## config.mk

```make
export PLATFORM = ihp-sg13g2
export DESIGN_NAME = result_writeback_flat
export DESIGN_NICKNAME = d
export VERILOG_FILES = /design/src/rtl/result_writeback_if.sv /design/src/rtl/result_writeback.sv /design/src/flat_wrapper.sv
export SDC_FILE = /design/constraint.sdc
export NUM_CORES = 1
export LEC_CHECK = 0
export ABC_AREA = 1
export CAP_MARGIN = 15
export CORE_MARGIN = 22
export CORE_UTILIZATION = 40
export CTS_CLUSTER_SIZE = 7
export DETAILED_ROUTE_END_ITERATION = 7
export DONT_BUFFER_PORTS = 1
export GPL_ROUTABILITY_DRIVEN = 0
export PLACE_DENSITY = 0.6
export SLEW_MARGIN = 5
export SYNTH_ARGS = -nofsm -noshare
export SYNTH_HDL_FRONTEND = slang
export SYNTH_SLANG_ARGS = --single-unit
```

## constraint.sdc

```tcl
create_clock -name clk -period 2.5 [get_ports clk]
set_clock_uncertainty 0.05 [all_clocks]
set_input_delay 0.5 -clock clk [delete_from_list [all_inputs] [get_ports clk]]
set_output_delay 0.5 -clock clk [all_outputs]
set_load 0.05 [all_outputs]
```

## src/rtl/result_writeback_if.sv

```systemverilog
// Pixel stream and frame-buffer write bus between the result writer and its neighbours.
// pix_*: a beat transfers on a clock edge where pix_valid && pix_ready; write_result is held until wr_done.
interface result_writeback_if;
  logic       pix_valid;
  logic [7:0] pix_data;
  logic       pix_ready;
  logic       write_result;
  logic [17:0] address;
  logic [7:0] new_data;
  logic       wr_done;

  modport slave (
    input  pix_valid, pix_data, wr_done,
    output pix_ready, write_result, address, new_data
  );

  modport master (
    output pix_valid, pix_data, wr_done,
    input  pix_ready, write_result, address, new_data
  );
endinterface

```

## src/rtl/result_writeback.sv

```systemverilog
// Buffers filtered pixels in a small FIFO and writes them one by one to consecutive
// frame-buffer byte addresses through the write_result/wr_done handshake.
module result_writeback #(
  parameter int FIFO_DEPTH = 4,
  parameter int TIMEOUT    = 64
) (
  input  logic        clk,
  input  logic        reset,
  input  logic        start,
  input  logic [17:0] base_addr,
  input  logic [17:0] pix_count,
  output logic        busy,
  output logic        finished,
  output logic        error,
  output logic [2:0]  dbg_state,
  result_writeback_if.slave wb
);

  localparam int AW = $clog2(FIFO_DEPTH);
  localparam int TW = $clog2(TIMEOUT + 1);
  localparam logic [AW:0]   FIFO_FULL = (AW + 1)'(FIFO_DEPTH);
  localparam logic [TW-1:0] TIMER_MAX = TW'(TIMEOUT - 1);

  typedef enum logic [2:0] {
    S_IDLE    = 3'd0,
    S_FETCH   = 3'd1,
    S_WRITE   = 3'd2,
    S_RELEASE = 3'd3,
    S_DONE    = 3'd4,
    S_ABORT   = 3'd5
  } state_t;

  state_t        state_q;
  logic [17:0]   base_q;
  logic [17:0]   count_q;
  logic [17:0]   idx_q;
  logic [TW-1:0] timer_q;
  logic          busy_q;
  logic          finished_q;
  logic          error_q;
  logic          wr_q;
  logic [17:0]   addr_q;
  logic [7:0]    data_q;

  logic [7:0]    mem_q [FIFO_DEPTH];
  logic [AW-1:0] wr_ptr_q;
  logic [AW-1:0] rd_ptr_q;
  logic [AW:0]   fill_q;

  logic pix_ready;
  logic push;
  logic pop;
  logic flush;

  assign pix_ready = busy_q && (fill_q != FIFO_FULL);
  assign push      = wb.pix_valid && pix_ready;
  assign pop       = (state_q == S_FETCH) && (fill_q != '0);
  assign flush     = (state_q == S_ABORT);

  always_ff @(posedge clk) begin
    if (push) mem_q[wr_ptr_q] <= wb.pix_data;
  end

  // Pointers wrap naturally because the depth is a power of two.
  always_ff @(posedge clk or posedge reset) begin
    if (reset) begin
      wr_ptr_q <= '0;
      rd_ptr_q <= '0;
      fill_q   <= '0;
    end else if (flush) begin
      wr_ptr_q <= '0;
      rd_ptr_q <= '0;
      fill_q   <= '0;
    end else begin
      if (push) wr_ptr_q <= wr_ptr_q + 1'b1;
      if (pop)  rd_ptr_q <= rd_ptr_q + 1'b1;
      case ({push, pop})
        2'b10:   fill_q <= fill_q + 1'b1;
        2'b01:   fill_q <= fill_q - 1'b1;
        default: fill_q <= fill_q;
      endcase
    end
  end

  always_ff @(posedge clk or posedge reset) begin
    if (reset) begin
      state_q    <= S_IDLE;
      base_q     <= '0;
      count_q    <= '0;
      idx_q      <= '0;
      timer_q    <= '0;
      busy_q     <= 1'b0;
      finished_q <= 1'b0;
      error_q    <= 1'b0;
      wr_q       <= 1'b0;
      addr_q     <= '0;
      data_q     <= '0;
    end else begin
      finished_q <= 1'b0;
      case (state_q)
        S_IDLE: begin
          if (start) begin
            base_q  <= base_addr;
            count_q <= pix_count;
            error_q <= 1'b0;
            idx_q   <= '0;
            busy_q  <= 1'b1;
            state_q <= (pix_count == 18'd0) ? S_DONE : S_FETCH;
          end
        end
        // address/new_data load only here, so they hold for the whole request.
        S_FETCH: begin
          if (fill_q != '0) begin
            data_q  <= mem_q[rd_ptr_q];
            addr_q  <= base_q + idx_q;
            wr_q    <= 1'b1;
            timer_q <= '0;
            state_q <= S_WRITE;
          end
        end
        S_WRITE: begin
          if (wb.wr_done) begin
            wr_q    <= 1'b0;
            state_q <= S_RELEASE;
          end else if (timer_q == TIMER_MAX) begin
            wr_q    <= 1'b0;
            state_q <= S_ABORT;
          end else begin
            timer_q <= timer_q + 1'b1;
          end
        end
        // Wait for wr_done to clear so the next request never overlaps the old done.
        S_RELEASE: begin
          if (!wb.wr_done) begin
            idx_q   <= idx_q + 18'd1;
            state_q <= (idx_q + 18'd1 == count_q) ? S_DONE : S_FETCH;
          end
        end
        S_DONE: begin
          finished_q <= 1'b1;
          busy_q     <= 1'b0;
          state_q    <= S_IDLE;
        end
        S_ABORT: begin
          error_q <= 1'b1;
          busy_q  <= 1'b0;
          state_q <= S_IDLE;
        end
        default: state_q <= S_IDLE;
      endcase
    end
  end

  assign wb.pix_ready    = pix_ready;
  assign wb.write_result = wr_q;
  assign wb.address      = addr_q;
  assign wb.new_data     = data_q;
  assign busy            = busy_q;
  assign finished        = finished_q;
  assign error           = error_q;
  assign dbg_state       = state_q;

endmodule

```

## src/flat_wrapper.sv

```systemverilog
// flat-port wrapper written by rule: the top's interface ports become plain ports
module result_writeback_flat 
#(
  parameter int FIFO_DEPTH = 4,
  parameter int TIMEOUT    = 64
)
  (clk, reset, start, base_addr, pix_count, busy, finished, error, dbg_state, wb_pix_valid, wb_pix_data, wb_wr_done, wb_pix_ready, wb_write_result, wb_address, wb_new_data);
  result_writeback_if wb_i ();
  input  logic clk;
  input  logic reset;
  input  logic start;
  input  logic [17:0] base_addr;
  input  logic [17:0] pix_count;
  output logic busy;
  output logic finished;
  output logic error;
  output logic [2:0] dbg_state;
  input wire logic [$bits(wb_i.pix_valid)-1:0] wb_pix_valid;
  input wire logic [$bits(wb_i.pix_data)-1:0] wb_pix_data;
  input wire logic [$bits(wb_i.wr_done)-1:0] wb_wr_done;
  output wire logic [$bits(wb_i.pix_ready)-1:0] wb_pix_ready;
  output wire logic [$bits(wb_i.write_result)-1:0] wb_write_result;
  output wire logic [$bits(wb_i.address)-1:0] wb_address;
  output wire logic [$bits(wb_i.new_data)-1:0] wb_new_data;
  assign wb_i.pix_valid = wb_pix_valid;
  assign wb_i.pix_data = wb_pix_data;
  assign wb_i.wr_done = wb_wr_done;
  assign wb_pix_ready = wb_i.pix_ready;
  assign wb_write_result = wb_i.write_result;
  assign wb_address = wb_i.address;
  assign wb_new_data = wb_i.new_data;
  result_writeback #(.FIFO_DEPTH(FIFO_DEPTH), .TIMEOUT(TIMEOUT)) u_core (.clk(clk), .reset(reset), .start(start), .base_addr(base_addr), .pix_count(pix_count), .busy(busy), .finished(finished), .error(error), .dbg_state(dbg_state), .wb(wb_i));
endmodule
```

## ihp-sg13g2_excerpts/config.mk

```make
# From ihp-sg13g2/config.mk (excerpt)
# The design's config.mk overrides what is set with ?=.
export DONT_USE_CELLS += \
sg13g2_lgcp_1 \
sg13g2_sighold \
sg13g2_slgcp_1 \
sg13g2_dfrbp_2
export MIN_ROUTING_LAYER    ?= Metal2
export MAX_ROUTING_LAYER    ?= Metal5
```

## ihp-sg13g2_excerpts/tech.lef

```lef
# From ihp-sg13g2/lef/sg13g2_tech.lef (excerpt)
LAYER Metal2
  TYPE ROUTING ;
  DIRECTION VERTICAL ;
  PITCH 0.48 ;
  WIDTH 0.20 ;
END Metal2
LAYER Metal3
  TYPE ROUTING ;
  DIRECTION HORIZONTAL ;
  PITCH 0.42 ;
  WIDTH 0.20 ;
END Metal3
LAYER Metal4
  TYPE ROUTING ;
  DIRECTION VERTICAL ;
  PITCH 0.48 ;
  WIDTH 0.20 ;
END Metal4
LAYER Metal5
  TYPE ROUTING ;
  DIRECTION HORIZONTAL ;
  PITCH 0.42 ;
  WIDTH 0.20 ;
END Metal5
# From ihp-sg13g2/lef/sg13g2_stdcell.lef (excerpt)
SITE CoreSite
  CLASS CORE ;
  SIZE 0.48 BY 3.78 ;
END CoreSite
```

## ihp-sg13g2_excerpts/setRC.tcl

```tcl
# From ihp-sg13g2/setRC.tcl (excerpt)
# kohm/um and pF/um, for estimates until the routed wires are extracted.
set_layer_rc -layer Metal2 -resistance 2.53519E-03 -capacitance 1.69121E-04
set_layer_rc -layer Metal3 -resistance 1.54329E-03 -capacitance 1.82832E-04
set_layer_rc -layer Metal4 -resistance 6.31424E-04 -capacitance 1.66454E-04
set_layer_rc -layer Metal5 -resistance 6.84051E-04 -capacitance 8.57431E-05
set_wire_rc -signal -resistance 2.07259E-03 -capacitance 1.73072E-04
set_wire_rc -clock -resistance 2.48603E-03 -capacitance 1.44812E-04
```

## ihp-sg13g2_excerpts/cells.lib

```liberty
/* Parts of the Liberty data used for synthesis and timing (excerpt, values as in the source).
   Cells: for some kinds of gate, the type with the most total area after synthesis of run 1. It
   also covers part of the worst setup path after synthesis of run 1. Some of that path's arcs have
   their delay table, with only the index points near the path's slews and loads. Where several
   tables fit an arc's edges, the slowest sets its delay; tables that set no delay on this path are
   left out. Everything else is left out. */
/* ihp-sg13g2/lib/sg13g2_stdcell_typ_1p20V_25C.lib */
library (sg13g2_stdcell_typ_1p20V_25C) {
  delay_model : table_lookup;
  capacitive_load_unit (1,pf);
  leakage_power_unit : "1pW";
  time_unit : "1ns";
  voltage_unit : "1V";
  nom_temperature : 25;
  nom_voltage : 1.2;
  operating_conditions (sg13g2_stdcell_typ_1p20V_25C) {
    process : 1;
    temperature : 25;
    voltage : 1.2;
  }
  lu_table_template (TIMING_DELAY_7x7ds1) {
    variable_1 : input_net_transition;
    variable_2 : total_output_net_capacitance;
  }
  cell (sg13g2_a21oi_2) {
    area : 14.5152;
    pin (Y) {
      direction : "output";
      function : "!((A1*A2)+B1)";
      max_capacitance : 0.6;
      timing () {
        related_pin : "A1";
        timing_sense : negative_unate;
        timing_type : combinational;
        cell_rise (TIMING_DELAY_7x7ds1) {
          index_1 ("0.0186, 0.0966");
          index_2 ("0.001, 0.0468");
          values ( \
            "0.0426892, 0.17852", \
            "0.0672979, 0.210893" \
          );
        }
      }
    }
    pin (A1) {
      direction : "input";
      capacitance : 0.00581304;
      rise_capacitance : 0.00575811;
      fall_capacitance : 0.00586796;
    }
    pin (A2) {
      direction : "input";
      capacitance : 0.00608028;
      rise_capacitance : 0.00617136;
      fall_capacitance : 0.0059892;
    }
    pin (B1) {
      direction : "input";
      capacitance : 0.00564011;
      rise_capacitance : 0.00578165;
      fall_capacitance : 0.00549856;
    }
  }
  cell (sg13g2_buf_8) {
    area : 23.5872;
    pin (X) {
      direction : "output";
      function : "A";
      max_capacitance : 2.4;
      timing () {
        related_pin : "A";
        timing_sense : positive_unate;
        timing_type : combinational;
        cell_rise (TIMING_DELAY_7x7ds1) {
          index_1 ("0.0186, 0.0966");
          index_2 ("0.001, 0.1872, 0.312");
          values ( \
            "0.0558704, 0.128711, 0.172578", \
            "0.0936785, 0.167695, 0.211413" \
          );
        }
      }
    }
    pin (A) {
      direction : "input";
      capacitance : 0.00856578;
      rise_capacitance : 0.00870885;
      fall_capacitance : 0.00842272;
    }
  }
  cell (sg13g2_dfrbpq_1) {
    area : 48.9888;
    cell_leakage_power : 510.516;
    pin (Q) {
      direction : "output";
      function : "IQ";
      max_capacitance : 0.3;
      timing () {
        related_pin : "CLK";
        timing_sense : non_unate;
        timing_type : rising_edge;
        cell_rise (TIMING_DELAY_7x7ds1) {
          index_1 ("0.0186, 0.0966");
          index_2 ("0.001, 0.0234, 0.039");
          values ( \
            "0.156312, 0.221556, 0.264872", \
            "0.193883, 0.259702, 0.303134" \
          );
        }
      }
    }
    pin (CLK) {
      direction : "input";
      capacitance : 0.00276968;
      rise_capacitance : 0.00296935;
      fall_capacitance : 0.00253673;
    }
    pin (D) {
      direction : "input";
      capacitance : 0.00141962;
      rise_capacitance : 0.00140953;
      fall_capacitance : 0.00142972;
    }
    pin (RESET_B) {
      direction : "input";
      capacitance : 0.00508666;
      rise_capacitance : 0.00509659;
      fall_capacitance : 0.00507838;
    }
    ff (IQ,IQN) {
      clear : "RESET_B'";
      clocked_on : "CLK";
      next_state : "D";
    }
  }
  cell (sg13g2_inv_1) {
    area : 5.4432;
    cell_leakage_power : 63.0032;
    pin (Y) {
      direction : "output";
      function : "!(A)";
      max_capacitance : 0.3;
    }
    pin (A) {
      direction : "input";
      capacitance : 0.00286745;
      rise_capacitance : 0.0029192;
      fall_capacitance : 0.00281571;
    }
  }
  cell (sg13g2_nand2_1) {
    area : 7.2576;
    cell_leakage_power : 81.2456;
    pin (Y) {
      direction : "output";
      function : "!(A*B)";
      max_capacitance : 0.3;
    }
    pin (A) {
      direction : "input";
      capacitance : 0.00288593;
      rise_capacitance : 0.00292764;
      fall_capacitance : 0.00284422;
    }
    pin (B) {
      direction : "input";
      capacitance : 0.00297812;
      rise_capacitance : 0.00309603;
      fall_capacitance : 0.0028602;
    }
  }
  cell (sg13g2_nand2_2) {
    area : 10.8864;
    pin (Y) {
      direction : "output";
      function : "!(A*B)";
      max_capacitance : 0.6;
      timing () {
        related_pin : "A";
        timing_sense : negative_unate;
        timing_type : combinational;
        cell_fall (TIMING_DELAY_7x7ds1) {
          index_1 ("0.0186, 0.0966, 0.174");
          index_2 ("0.001, 0.0468");
          values ( \
            "0.027759, 0.128487", \
            "0.0486642, 0.169885", \
            "0.0604594, 0.205843" \
          );
        }
      }
    }
    pin (A) {
      direction : "input";
      capacitance : 0.00559162;
      rise_capacitance : 0.00568422;
      fall_capacitance : 0.00549903;
    }
    pin (B) {
      direction : "input";
      capacitance : 0.00571313;
      rise_capacitance : 0.00595231;
      fall_capacitance : 0.00547395;
    }
  }
  cell (sg13g2_nand2b_1) {
    area : 9.072;
    pin (Y) {
      direction : "output";
      function : "!(!A_N*B)";
      max_capacitance : 0.3;
      timing () {
        related_pin : "A_N";
        timing_sense : positive_unate;
        timing_type : combinational;
        cell_fall (TIMING_DELAY_7x7ds1) {
          index_1 ("0.0186, 0.0966");
          index_2 ("0.001, 0.0234, 0.039");
          values ( \
            "0.0626503, 0.158686, 0.222765", \
            "0.0948581, 0.191487, 0.25572" \
          );
        }
      }
    }
    pin (A_N) {
      direction : "input";
      capacitance : 0.00224218;
      rise_capacitance : 0.0022721;
      fall_capacitance : 0.00221226;
    }
    pin (B) {
      direction : "input";
      capacitance : 0.00302537;
      rise_capacitance : 0.00314371;
      fall_capacitance : 0.00290704;
    }
  }
  cell (sg13g2_nor2_2) {
    area : 10.8864;
    pin (Y) {
      direction : "output";
      function : "!(A+B)";
      max_capacitance : 0.3;
      timing () {
        related_pin : "B";
        timing_sense : negative_unate;
        timing_type : combinational;
        cell_rise (TIMING_DELAY_7x7ds1) {
          index_1 ("0.0186, 0.0966, 0.174");
          index_2 ("0.001, 0.0234, 0.039");
          values ( \
            "0.0310609, 0.0993172, 0.144975", \
            "0.0515849, 0.133242, 0.179925", \
            "0.062146, 0.161613, 0.212425" \
          );
        }
      }
    }
    pin (A) {
      direction : "input";
      capacitance : 0.00580332;
      rise_capacitance : 0.0057576;
      fall_capacitance : 0.00584904;
    }
    pin (B) {
      direction : "input";
      capacitance : 0.00560432;
      rise_capacitance : 0.00575112;
      fall_capacitance : 0.00545751;
    }
  }
  cell (sg13g2_o21ai_1) {
    area : 9.072;
    cell_leakage_power : 126.64;
    pin (Y) {
      direction : "output";
      function : "!((A1+A2)*B1)";
      max_capacitance : 0.3;
    }
    pin (A1) {
      direction : "input";
      capacitance : 0.00337155;
      rise_capacitance : 0.00346418;
      fall_capacitance : 0.00327892;
    }
    pin (A2) {
      direction : "input";
      capacitance : 0.0033406;
      rise_capacitance : 0.00352754;
      fall_capacitance : 0.00315366;
    }
    pin (B1) {
      direction : "input";
      capacitance : 0.00320963;
      rise_capacitance : 0.00329962;
      fall_capacitance : 0.00311964;
    }
  }
  cell (sg13g2_xor2_1) {
    area : 14.5152;
    pin (X) {
      direction : "output";
      function : "(A^B)";
      max_capacitance : 0.3;
      timing () {
        related_pin : "B";
        timing_sense : positive_unate;
        timing_type : combinational;
        when : "!A";
        cell_rise (TIMING_DELAY_7x7ds1) {
          index_1 ("0.0186, 0.0966, 0.174");
          index_2 ("0.001, 0.0234");
          values ( \
            "0.0748588, 0.203347", \
            "0.106176, 0.236836", \
            "0.127468, 0.258204" \
          );
        }
      }
      timing () {
        related_pin : "B";
        timing_sense : non_unate;
        timing_type : combinational;
        cell_rise (TIMING_DELAY_7x7ds1) {
          index_1 ("0.0186, 0.0966, 0.174, 0.3294");
          index_2 ("0.001, 0.0234");
          values ( \
            "0.0503842, 0.183117", \
            "0.0767082, 0.215298", \
            "0.0917659, 0.242442", \
            "0.110112, 0.290423" \
          );
        }
      }
    }
    pin (A) {
      direction : "input";
      capacitance : 0.00574527;
      rise_capacitance : 0.00581365;
      fall_capacitance : 0.00567688;
    }
    pin (B) {
      direction : "input";
      capacitance : 0.00513561;
      rise_capacitance : 0.00521677;
      fall_capacitance : 0.00505445;
    }
  }
}
```

Cells and area after synthesis of run 1, for the excerpt's cell types
Cells by type
  dfrbpq_1: count 133, total area 6515.5 µm²
  nand2_1: count 156, total area 1132.2 µm²
  o21ai_1: count 108, total area 979.8 µm²
  inv_1: count 96, total area 522.5 µm²
  nand2b_1: count 27, total area 244.9 µm²
  xor2_1: count 11, total area 159.7 µm²
  nor2_2: count 5, total area 54.4 µm²
  buf_8: count 2, total area 47.2 µm²
  nand2_2: count 2, total area 21.8 µm²
  a21oi_2: count 1, total area 14.5 µm²
  other types (20): count 232, total area 2429.3 µm²
  total: count 773, total area 12121.9 µm²

Cell delays on the worst setup path before layout of run 1
No wires, ideal clock.
Launch
  path kind: register to register
  launch clock arrival: 0.0000 ns
Arc by arc
  dfrbpq_1: pins CLK->Q, edge in and out rise->rise, input transition 0.0000 ns, fanout 1, load 0.0087 pF, cell delay 0.1698 ns
  buf_8: pins A->X, edge in and out rise->rise, input transition 0.0467 ns, fanout 6, load 0.0203 pF, cell delay 0.0771 ns
  nand3_1: pins B->Y, edge in and out rise->fall, input transition 0.0250 ns, fanout 3, load 0.0134 pF, cell delay 0.1309 ns
  nor2_2: pins B->Y, edge in and out fall->rise, input transition 0.1346 ns, fanout 3, load 0.0110 pF, cell delay 0.0972 ns
  nand3_1: pins A->Y, edge in and out rise->fall, input transition 0.0816 ns, fanout 3, load 0.0101 pF, cell delay 0.1239 ns
  nand2b_2: pins A_N->Y, edge in and out fall->fall, input transition 0.1139 ns, fanout 2, load 0.0105 pF, cell delay 0.1500 ns
  nor2_2: pins B->Y, edge in and out fall->rise, input transition 0.0524 ns, fanout 3, load 0.0110 pF, cell delay 0.0730 ns
  nand3_1: pins A->Y, edge in and out rise->fall, input transition 0.0681 ns, fanout 3, load 0.0101 pF, cell delay 0.1187 ns
  nand2b_2: pins A_N->Y, edge in and out fall->fall, input transition 0.1123 ns, fanout 2, load 0.0105 pF, cell delay 0.1494 ns
  nor2_2: pins B->Y, edge in and out fall->rise, input transition 0.0524 ns, fanout 2, load 0.0108 pF, cell delay 0.0723 ns
  nand2_2: pins A->Y, edge in and out rise->fall, input transition 0.0672 ns, fanout 2, load 0.0105 pF, cell delay 0.0644 ns
  nor2_2: pins B->Y, edge in and out fall->rise, input transition 0.0515 ns, fanout 2, load 0.0108 pF, cell delay 0.0720 ns
  nand2_2: pins A->Y, edge in and out rise->fall, input transition 0.0671 ns, fanout 2, load 0.0105 pF, cell delay 0.0644 ns
  nor2_2: pins B->Y, edge in and out fall->rise, input transition 0.0514 ns, fanout 2, load 0.0080 pF, cell delay 0.0629 ns
  nand2_1: pins A->Y, edge in and out rise->fall, input transition 0.0564 ns, fanout 1, load 0.0050 pF, cell delay 0.0598 ns
  xor2_1: pins B->X, edge in and out fall->rise, input transition 0.0485 ns, fanout 2, load 0.0087 pF, cell delay 0.1071 ns
  xor2_1: pins B->X, edge in and out rise->rise, input transition 0.1023 ns, fanout 1, load 0.0031 pF, cell delay 0.1201 ns
  nand3_1: pins B->Y, edge in and out rise->fall, input transition 0.0559 ns, fanout 2, load 0.0051 pF, cell delay 0.0910 ns
  nand2b_1: pins A_N->Y, edge in and out fall->fall, input transition 0.0780 ns, fanout 1, load 0.0059 pF, cell delay 0.1081 ns
  a21oi_2: pins A1->Y, edge in and out fall->rise, input transition 0.0683 ns, fanout 1, load 0.0014 pF, cell delay 0.0596 ns
At the end point
  data arrival time: 1.9718 ns
  data required time: 2.3279 ns
  path slack: 0.3561 ns

==> results of run 1 <==
## flip-flops by register name, indices dropped and copies added (netlist names)
name,flops
u_core.mem_q,32
u_core.wb.address,18
u_core.finished,1
u_core.timer_q,7
u_core.fill_q,3
u_core.rd_ptr_q,2
u_core.error,1
u_core.dbg_state,3
u_core.wb.write_result,1
u_core.busy,1
u_core.idx_q,18
u_core.base_q,18
u_core.wb.new_data,8
u_core.count_q,18
u_core.wr_ptr_q,2
## cells in the mapped netlist (11+ instances only)
| cell type | instances | share of area (%) |
|---|---|---|
| nand3_1 | 27 | 2.0 |
| inv_1 | 96 | 4.3 |
| buf_1 | 26 | 1.6 |
| nor3_1 | 12 | 0.90 |
| nor2_1 | 41 | 2.5 |
| o21ai_1 | 108 | 8.1 |
| mux2_1 | 26 | 3.9 |
| nand2b_1 | 27 | 2.0 |
| xor2_1 | 11 | 1.3 |
| a21oi_1 | 45 | 3.4 |
| nand2_1 | 156 | 9.3 |
| dfrbpq_1 | 133 | 54 |
| xnor2_1 | 27 | 3.2 |
## power by group through the flow
stage / clock network [mW] / logic (mW) / registers, mW
after global routing: 2.83 / 2.25 / 4.94
after floorplan: 0 / 1.55 / 4.73
after CTS: 2.72 / 1.97 / 4.87
after detailed placement: 0 / 1.96 / 4.89
after global placement: 0 / 1.93 / 4.89
final: 2.68 / 1.96 / 4.85
## logic make-up (layout without fill, tap and decap cells)
family | Yosys count | count (layout) | synth area share, %
XOR/XNOR | 38 | 38 | 4.55
other | 1 | 32 | 0.0599
buffers and inverters | 125 | 216 | 6.33
multiplexers | 26 | 26 | 3.89
AND/OR/NAND/NOR | 291 | 291 | 19.4
AO/OA/AOI/OAI | 159 | 159 | 12.0
flip-flops | 133 | 133 | 53.8
## worst register-to-register path: cells and delay by family, from the launching register on
| family | cells | stage delay [ns] |
|---|---|---|
| simple gates | 15 | 1.59 |
| flops | 1 | 0.23 |
| compound gates | 1 | 0.07 |
| xor+xnor | 2 | 0.25 |
## per-stage QoR
step                      TNS [ns]  hold WS, ns
after detailed placement         0        0.220
after CTS                        0        0.149
after global placement           0        0.217
after floorplan                  0        0.208
after global routing       -0.0330        0.118
final                            0        0.172
## layout make-up
class	count	share of cell area [%]
inverters	96	3.69
clock buffers	49	10.6
tie cells	32	1.64
repair buffers	66	3.49
clock inverters	5	0.192
multi-input cells	514	34.3
flip-flops and latches	133	46.1
## final timing paths
check                      slack [ns]                                to  cells after the start                           from
setup / recovery                 0.16   u_core.dbg_state[2]$_DFFE_PP0P_                     18    u_core.idx_q[1]$_DFFE_PP0P_
hold / removal                   0.17    u_core.count_q[10]$_DFFE_PP0P_                      2                  pix_count[10]
setup reg to reg                 0.16   u_core.dbg_state[2]$_DFFE_PP0P_                     18    u_core.idx_q[1]$_DFFE_PP0P_
hold reg to reg                  0.23     u_core.timer_q[6]$_DFFE_PP0P_                      1  u_core.timer_q[6]$_DFFE_PP0P_
max in group asynchronous        1.39     u_core.timer_q[4]$_DFFE_PP0P_                      4                          reset
min in group asynchronous        0.33  u_core.wb.address[4]$_DFFE_PP0P_                      1                          reset
## routing by layer
layer / GRT usage [%] / wire [um] / vias to the layer above
Metal1: - / - / 2819
Metal3: 11.7 / 11400 / 23
Metal2: 14.7 / 11400 / 2273
Metal5: 0 / 0 / -
Metal4: 0 / 119 / 0
## repair_timing
action / 4_1_cts / 5_1_grt
setup buffers: 0 / 10
gates resized for setup: 0 / 7
endpoints found under the setup margin: 0 / 6
==> flow_summary_export.csv, run 1 <==
group,metric,value,unit
setup_path,cp.required,2.68,ns
finish,syn_to_final_growth,16.7,%
power_and_ir_drop,comb_power_share,20.7,%
routing,wl_per_cell,25.6,um
synth,synth_cells,773,
floorplanning,coreArea,29600,um2
finish,design_area,14100,um2
synth,ys_warn_count,1,
placement,numPortBuffers,0,
cts,cts_tree,"built",
cts,ctsRootBufferMaster,"buf_8",
outcome,failed_checks,"fanout limit",
placement,placed_cells,831,
floorplanning,fp.dieW,218,um
setup_path,cpMostUsedCell,"nor2_2",
power_and_ir_drop,clockPowerShare,28.3,%
global_route,grt_antenna_before_repair,0,
power_and_ir_drop,power.internal,6.81,mW
power_and_ir_drop,netSwitchingFraction,28.3,%
worst_hold_path,hold_path.class,"input pin to register",
floorplanning,core.rowCount,45,
setup_path,crit_type,"register to register",
global_route,grt_pass1_wl,35100,um
routing,antenna_left,0,
synth,yosys_most_used_dff,"dfrbpq_1",
cts,clock_path_buffers,3,
finish,drive_gt1_share,7.49,%
routing,dr.pass1.iters,4,
setup_path,start_kind,"register",
setup_path,slowest_delay,0.23,ns
sta,worst_pin_slew,0.341,ns
outcome,outcome,"finished with violations",
routing,vias_per_cell,5.72,
setup_path,crit_family,"simple AND/OR/NAND/NOR gates",
sta,timing.final.crit_share,93.7,%
finish,fill_cells,1716,
floorplanning,die_h,218,um
cts,clock_latency,0.38,ns
global_route,first_global_vias,5350,
power_and_ir_drop,power,9.50,mW
sta,hold_viol_final,0,
placement,dp_slack,0.118,ns
finish,final_util,47.9,%
floorplanning,die-area,47600,um2
routing,drt_iter0_drc,178,
setup_path,cp.arrival,2.52,ns
sta,drv_slew,0,
global_route,track_usage,6.54,%
synth,yosysSeqAreaShare,53.8,%
floorplanning,initial_utilization,41.0,%
finish,layout.nets,941,
finish,antennaDiodeCount,0,
routing,wl,22900,um
power_and_ir_drop,sequentialPowerShare,51.1,%
sta,worst_slack,0.157,ns
setup_path,critPathBufInv,0,
setup_path,critPathSlowestCell,"dfrbpq_1",
finish,final_cell_mix,"151 x nand2_1, 133 x dfrbpq_1, 108 x o21ai_1, 101 x inv_1, 64 x buf_1",
global_route,grt_max_degree,17,
synth,avgSynthCellArea,15.7,um2
cts,cts_buffers,49,
power_and_ir_drop,power_density,671,nW/um2
job,cap_violations,0,
routing,vias,5115,
sta,relSlewSlack,86.4,%
cts,hold_buffers,0,
finish,multi_input_area,4850,um2
setup_path,worstSetupEndpointType,"register",
power_and_ir_drop,power_switching,2.69,mW
finish,mostFrequentLayoutCell,"nand2_1",
power_and_ir_drop,peakVddDrop,7.76,mV
sta,period_minus_slack,2.34,ns
global_route,grt_overflow_total,0,
synth,netlist_area,12100,um2
floorplanning,io_pins,83,
power_and_ir_drop,leakagePower,1050,nW
finish,instances_no_fill,895,
sta,fmax,427,MHz
synth,synth_seq_cells,133,
placement,place_area,12500,um2
setup_path,crit_path_max_fanout,6,
cts,clk_pin_slew_worst_paths,0.02,ns
cts,numClockSinks,133,
sta,drv_fanout,1,
setup_path,worstPathCellList,"nand3_1 > nor2_2 > nand3_1 > nand2b_2 > nor2_2 > nand3_1 > nand2b_2 > nor2_2 > nand2_2 > nor2_2 > nand2_2 > nor2_2 > nand2_1 > xor2_1 > xor2_1 > nand3_1 > nand2b_1 > a21oi_2",
cts,h-tree-depth,5,
sta,finalSetupViolations,0,
placement,dpl.hpwl,17600,um
finish,seq_area,6520,um2
synth,synth.distinct_cells,30,
floorplanning,nWellTaps,0,
routing,drc_errors,0,
(Power assumes the default switching activity.)
==> inputs of run 2 (changes only) <==
--- a/config.mk
+++ b/config.mk
@@ -7,13 +7,15 @@
 export LEC_CHECK = 0
 export ABC_AREA = 1
 export CAP_MARGIN = 15
+export CELL_PAD_IN_SITES_DETAIL_PLACEMENT = 0
+export CELL_PAD_IN_SITES_GLOBAL_PLACEMENT = 1
 export CORE_MARGIN = 22
 export CORE_UTILIZATION = 40
 export CTS_CLUSTER_SIZE = 7
 export DETAILED_ROUTE_END_ITERATION = 7
 export DONT_BUFFER_PORTS = 1
 export GPL_ROUTABILITY_DRIVEN = 0
-export PLACE_DENSITY = 0.6
+export PLACE_DENSITY = 0.73
 export SLEW_MARGIN = 5
 export SYNTH_ARGS = -nofsm -noshare
 export SYNTH_HDL_FRONTEND = slang
==> run 2 against run 1 <==
- the run still ends with fanout limit unresolved
- flip-flop and latch count unchanged
- core utilization down 0.19 points
- cell count down 0.56%
- worst setup slack worse by 0.0039 ns
- maximum frequency down 0.17%
- first-iteration DRC count down 9.0%
- largest power group unchanged
==> flow_summary_export.csv, run 2 (synthesis results as in run 1) <==
group,metric,value,unit
routing,drc_errors,0,
setup_path,cp.required,2.69,ns
cts,cts_tree,"built",
setup_path,crit_type,"register to register",
global_route,track_usage,6.63,%
power_and_ir_drop,sequentialPowerShare,51.2,%
routing,vias_per_cell,5.86,
sta,drv_fanout,1,
setup_path,critPathSlowestCell,"dfrbpq_2",
finish,final_cell_mix,"155 x nand2_1, 132 x dfrbpq_1, 108 x o21ai_1, 101 x inv_1, 57 x buf_1",
routing,vias,5219,
finish,seq_area,6520,um2
sta,hold_ws,0.182,ns
setup_path,worstPathCellList,"nand3_1 > nor2_2 > nand3_1 > nand2b_2 > nor2_2 > nand3_1 > nand2b_2 > nor2_2 > nand2_2 > nor2_2 > nand2_2 > nor2_2 > nand2_1 > xor2_1 > xor2_1 > nand3_1 > nand2b_1 > a21oi_2",
setup_path,r2r_setup_slack,0.15,ns
power_and_ir_drop,comb_power_share,20.7,%
floorplanning,initial_utilization,41.0,%
worst_hold_path,hp-start,"base_addr[5]",
sta,hold_viol_final,0,
routing,wl,22800,um
routing,wl_per_cell,25.6,um
setup_path,worstReg2RegEnd,"u_core.dbg_state[2]$_DFFE_PP0P_",
outcome,outcome,"finished with violations",
finish,final_util,47.7,%
placement,placed_cells,830,
finish,fill_cells,1721,
sta,grt_setup_unrepaired,"true",
finish,top_register,"u_core.mem_q",
cts,clock_latency,0.37,ns
global_route,grt_pass1_wl,36400,um
sta,fmax,426,MHz
sta,finalSetupViolations,0,
setup_path,critPathBufInv,0,
power_and_ir_drop,power.internal,6.80,mW
setup_path,start_kind,"register",
cts,cts_buffers,49,
power_and_ir_drop,clockPowerShare,28.1,%
cts,h-tree-depth,5,
routing,antenna_left,0,
cts,clk_pin_slew_worst_paths,0.03,ns
cts,ctsRootBufferMaster,"buf_8",
placement,numPortBuffers,0,
global_route,grt_antenna_before_repair,0,
finish,largest_reg_flops,32,
global_route,first_global_vias,5594,
floorplanning,nWellTaps,0,
sta,drv_slew,0,
finish,syn_to_final_growth,16.2,%
worst_hold_path,hold_path.class,"input pin to register",
routing,drt_iter0_drc,162,
finish,mostFrequentLayoutCell,"nand2_1",
floorplanning,io_pins,83,
cts,clock_path_buffers,3,
floorplanning,core.rowCount,45,
power_and_ir_drop,netSwitchingFraction,28.2,%
floorplanning,fp.dieW,218,um
finish,multi_input_area,4840,um2
cts,numClockSinks,133,
outcome,failed_checks,"fanout limit",
setup_path,rr_worst_depth,18,
sta,relSlewSlack,82.0,%
global_route,grt_overflow_total,0,
floorplanning,die-area,47600,um2
power_and_ir_drop,power_density,673,nW/um2
routing,dr.pass1.iters,4,
power_and_ir_drop,power_switching,2.67,mW
setup_path,cpMostUsedCell,"nor2_2",
job,cap_violations,0,
power_and_ir_drop,peakVddDrop,16.0,mV
finish,drive_gt1_share,7.42,%
sta,worst_pin_slew,0.452,ns
floorplanning,coreArea,29600,um2
sta,period_minus_slack,2.35,ns
sta,timing.final.crit_share,93.9,%
worst_hold_path,min_to,"u_core.base_q[5]$_DFFE_PP0P_",
power_and_ir_drop,leakagePower,1050,nW
setup_path,cp.arrival,2.54,ns
placement,dpl.hpwl,18200,um
floorplanning,die_h,218,um
setup_path,worstSetupEndpointType,"register",
setup_path,crit_family,"simple AND/OR/NAND/NOR gates",
worst_hold_path,whs_path_depth,2,
global_route,grt_max_degree,17,
finish,instances_no_fill,890,
setup_path,slowest_delay,0.21,ns
finish,antennaDiodeCount,0,
finish,layout.nets,936,
setup_path,r2r_start,"u_core.idx_q[1]$_DFFE_PP0P_",
setup_path,crit_path_max_fanout,6,
==> run 2: per-stage QoR <==
stage / power (mW) / setup TNS (ns) / cell area (um2) / worst slack (ns)
after detailed placement: 6.85 / 0 / 12500 / 0.0785
final: 9.48 / 0 / 14100 / 0.153
after global routing: 10.0 / -0.0434 / 14100 / -0.0267
after CTS: 9.55 / 0 / 14000 / 0.0762
after global placement: 6.79 / 0 / 12500 / 0.165
after floorplan: 6.28 / 0 / 12300 / 0.00375
==> run 2: power by group through the flow <==
stage,Sequential [mW],Combinational (mW),Clock (mW)
after floorplan,4.73,1.55,0
after global placement,4.89,1.90,0
after detailed placement,4.90,1.95,0
after CTS,4.89,1.96,2.70
after global routing,4.95,2.25,2.81
final,4.86,1.96,2.66
==> run 2: final cells by class <==
class	instances	area share (%)
tie cells	32	1.65
multi-input cells	514	34.3
clock buffers	49	10.7
flip-flops and latches	133	46.3
repair buffers	61	3.19
clock inverters	5	0.193
inverters	96	3.71
==> run 2: how the worst max path moves through the flow <==
stage / startpoint / end / slack (ns) / depth (start not counted)
final: u_core.idx_q[1]$_DFFE_PP0P_ / u_core.dbg_state[2]$_DFFE_PP0P_ / 0.15 / 18
after global placement: u_core.idx_q[1]$_DFFE_PP0P_ / u_core.dbg_state[2]$_DFFE_PP0P_ / 0.17 / 18
after detailed placement: u_core.idx_q[1]$_DFFE_PP0P_ / u_core.dbg_state[2]$_DFFE_PP0P_ / 0.08 / 18
after floorplan: reset / u_core.base_q[0]$_DFFE_PP0P_ / 0.004 / 1
after global routing: u_core.idx_q[0]$_DFFE_PP0P_ / u_core.wb.address[16]$_DFFE_PP0P_ / -0.03 / 23
after CTS: u_core.idx_q[1]$_DFFE_PP0P_ / u_core.dbg_state[2]$_DFFE_PP0P_ / 0.08 / 18
==> run 2: repair_timing <==
action | CTS | global route
setup buffers | 0 | 6
hold buffers | 0 | 0
setup endpoints to repair | 0 | 5
resized for setup | 0 | 3
==> run 2: worst reg2reg max path, stage by stage (launching register included) <==
cell      delay [ns]
dfrbpq_2        0.21
nand3_1         0.15
nor2_2          0.10
nand3_1         0.12
nand2b_2        0.15
nor2_2          0.09
nand3_1         0.15
nand2b_2        0.17
nor2_2          0.08
nand2_2         0.07
nor2_2          0.09
nand2_2         0.07
nor2_2          0.07
nand2_1         0.06
xor2_1          0.13
xor2_1          0.13
nand3_1         0.14
nand2b_1        0.13
a21oi_2         0.07
==> run 2: layer usage <==
metal   global-route usage (%)  vias up  wire, um
Metal5                       0        -         0
Metal3                    11.1       58     10300
Metal1                       -     2805         -
Metal2                    16.0     2356     12200
Metal4                       0        0       291
==> inputs of run 3 (changes only) <==
--- a/config.mk
+++ b/config.mk
@@ -5,17 +5,17 @@
 export SDC_FILE = /design/constraint.sdc
 export NUM_CORES = 1
 export LEC_CHECK = 0
-export ABC_AREA = 1
 export CAP_MARGIN = 15
 export CELL_PAD_IN_SITES_DETAIL_PLACEMENT = 0
 export CELL_PAD_IN_SITES_GLOBAL_PLACEMENT = 1
 export CORE_MARGIN = 22
 export CORE_UTILIZATION = 40
+export CTS_CLUSTER_DIAMETER = 120
 export CTS_CLUSTER_SIZE = 7
 export DETAILED_ROUTE_END_ITERATION = 7
 export DONT_BUFFER_PORTS = 1
 export GPL_ROUTABILITY_DRIVEN = 0
-export PLACE_DENSITY = 0.73
+export PLACE_DENSITY = 0.7
 export SLEW_MARGIN = 5
 export SYNTH_ARGS = -nofsm -noshare
 export SYNTH_HDL_FRONTEND = slang
==> run 3 against run 2 <==
- the flow still finishes with violations (fanout limit)
- die area grew 6.6%
- combinational power grew 7%
- worst setup slack gained 0.21 ns
- synthesized cell count shrank 9.7%
- clock-buffer cell count is the same
- cell count shrank 11%
- worst hold slack gained 0.017 ns
- clock power is essentially flat
- sequential power grew 3%
- maximum frequency grew 9.9%
- largest cell class unchanged
- highest routed layer unchanged
==> flow_summary_export.csv, run 3 <==
group,metric,value,unit
sta,finalSetupViolations,0,
setup_path,start_kind,"register",
floorplanning,die_h,225,um
cts,cts_buffers,49,
routing,antenna_left,0,
routing,vias_per_cell,6.52,
floorplanning,initial_utilization,40.8,%
power_and_ir_drop,power_density,668,nW/um2
finish,design_area,14700,um2
routing,drc_errors,0,
sta,fmax,468,MHz
finish,top_register,"u_core.mem_q",
cts,h-tree-depth,5,
finish,drive_gt1_share,8.50,%
global_route,grtUsagemetal3,9.74,%
placement,dpl.hpwl,18800,um
sta,tns,0,ns
setup_path,crit_type,"register to register",
placement,place_area,13100,um2
sta,drv_fanout,1,
worst_hold_path,whs_path_depth,1,
synth,synth.most_common_cell,"dfrbpq_1",
setup_path,endpoint,"u_core.dbg_state[2]$_DFFE_PP0P_",
global_route,grt_max_degree,17,
setup_path,r2r_setup_slack,0.36,ns
setup_path,r2r_start,"u_core.idx_q[5]$_DFFE_PP0P_",
synth,yosysSeqAreaShare,49.6,%
global_route,metal4_usage,0.0174,%
floorplanning,fp.dieW,225,um
setup_path,cp.arrival,2.30,ns
worst_hold_path,hold_path.class,"input pin to register",
cts,clock_path_buffers,3,
setup_path,rr_worst_depth,8,
global_route,busiest_layer,"Metal2",
cts,clk_pin_slew_worst_paths,0.02,ns
finish,largest_reg_flops,32,
routing,drt_iter0_drc,264,
power_and_ir_drop,leakagePower,1190,nW
sta,worst_pin_slew,0.553,ns
global_route,grt_util_metal2,17.0,%
routing,vias,5141,
setup_path,cp.required,2.66,ns
cts,clock_latency,0.39,ns
synth,ys_warn_count,1,
synth,synth_area_leaders,"dfrbpq_1 50%, mux2_1 11%, xnor2_1 5.2%",
cts,cts_setup_buffers,0,
floorplanning,nWellTaps,0,
setup_path,worstSetupEndpointType,"register",
finish,final_cell_mix,"133 x dfrbpq_1, 82 x mux2_1, 61 x o21ai_1, 59 x buf_1, 57 x nor2_1",
synth,avgSynthCellArea,18.8,um2
placement,dp_slack,0.376,ns
global_route,grt_antenna_before_repair,0,
setup_path,startpoint,"u_core.idx_q[5]$_DFFE_PP0P_",
cts,numClockSinks,133,
setup_path,crit_path_max_fanout,7,
setup_path,worstReg2RegEnd,"u_core.dbg_state[2]$_DFFE_PP0P_",
global_route,first_global_vias,5252,
sta,drv_slew,0,
sta,worst_slack,0.364,ns
synth,yosys.area.top_type_share,49.6,%
placement,numPortBuffers,0,
sta,relSlewSlack,78.0,%
floorplanning,io_pins,83,
finish,antennaDiodeCount,0,
synth,synthTopCellsByCount,"133 x dfrbpq_1, 82 x mux2_1, 61 x o21ai_1, 57 x nor2_1, 53 x nand2_1",
finish,mostFrequentLayoutCell,"dfrbpq_1",
cts,cts_tree,"built",
cts,hold_buffers,0,
synth,yosys_most_used_dff,"dfrbpq_1",
floorplanning,coreArea,32100,um2
sta,grt_setup_unrepaired,"false",
cts,post_cts_resized,0,
synth,yosys.area.top_type,"dfrbpq_1",
sta,timing.final.crit_share,85.4,%
job,cap_violations,0,
global_route,grt_pass1_wl,37700,um
finish,syn_to_final_growth,11.7,%
routing,dr.pass1.iters,5,
routing,wl_per_cell,31.0,um
outcome,failed_checks,"fanout limit",
synth,synth.distinct_cells,39,
sta,hold_viol_final,0,
routing,wl,24500,um
synth,synth_cells,698,
global_route,track_usage,6.49,%
sta,period_minus_slack,2.14,ns
floorplanning,die-area,50700,um2
outcome,outcome,"finished with violations",
cts,ctsRootBufferMaster,"buf_8",
finish,layout.nets,834,
global_route,grt_overflow_total,0,
floorplanning,core.rowCount,47,
synth,synth_seq_cells,133,
power_and_ir_drop,peakVddDrop,7.04,mV
finish,fill_cells,1845,
synth,netlist_area,13100,um2
==> run 3: changes by cell type in the layout (fill, tap and decap cells not counted), sizes merged, moves of 16 or more <==
cell	before	now
xnor2	27	47
inv	101	26
o21ai	108	61
a21oi	46	30
nand2	158	53
mux2	26	83
nand2b	29	5
==> run 3: cell families (layout without fill, tap and decap cells) <==
| group | Yosys count | after routing | share of synthesized area, % |
|---|---|---|---|
| other cells | 1 | 32 | 0.0553 |
| simple gates | 218 | 218 | 14.8 |
| buf+inv | 80 | 139 | 6.21 |
| compound gates | 110 | 110 | 8.27 |
| xor+xnor | 65 | 65 | 7.19 |
| mux | 91 | 91 | 13.8 |
| flops | 133 | 133 | 49.6 |
==> run 3: worst min-delay path by stage <==
stage,to,slack (ns),startpoint
finish,u_core.count_q[8]$_DFFE_PP0P_,0.20,pix_count[8]
global route,u_core.count_q[9]$_DFFE_PP0P_,0.14,pix_count[9]
CTS,u_core.mem_q[2][4]$_DFFE_PP_,0.18,wb_pix_data[4]
detailed placement,u_core.timer_q[6]$_DFFE_PP0P_,0.21,u_core.timer_q[6]$_DFFE_PP0P_
global placement,u_core.timer_q[6]$_DFFE_PP0P_,0.21,u_core.timer_q[6]$_DFFE_PP0P_
floorplan,u_core.timer_q[6]$_DFFE_PP0P_,0.20,u_core.timer_q[6]$_DFFE_PP0P_
==> run 3: per-layer routing <==
metal	wire length [um]	vias up
Metal5	0	-
Metal4	572	0
Metal3	10200	96
Metal2	13700	2379
Metal1	-	2666
==> run 3: report_power, final <==
| group | switching (mW) | internal [mW] | total [mW] |
|---|---|---|---|
| registers | 0.884 | 4.13 | 5.01 |
| clock network | 0.784 | 1.90 | 2.69 |
| logic | 0.968 | 1.12 | 2.09 |
==> run 3: final cells by class <==
type | instances | area [um2] | area share (%)
sequential | 133 | 6520 | 44.4
clock buffer | 49 | 1500 | 10.3
timing repair buffer | 64 | 479 | 3.27
inverter | 21 | 114 | 0.780
clock inverter | 5 | 27.2 | 0.186
tie | 32 | 232 | 1.58
multi-input combinational | 484 | 5790 | 39.5
==> run 3: critical path, stage by stage, from the launching register on <==
cell      delay (ns)
dfrbpq_1        0.26
nand3_1         0.25
nor4_2          0.29
nand4_1         0.33
nor3_1          0.22
xnor2_1         0.13
nor4_2          0.22
a21oi_2         0.11
nor4_2          0.12
==> run 3: metrics by stage <==
stage | hold slack, ns | power (mW) | cells | utilization (%)
after global placement | 0.207 | 7.05 | 734 | 40.8
after CTS | 0.179 | 9.86 | 788 | 45.6
final | 0.199 | 9.79 | 788 | 45.6
after global routing | 0.136 | 10.3 | 788 | 45.6
after detailed placement | 0.210 | 7.15 | 734 | 40.8
after floorplan | 0.196 | 6.66 | 729 | -
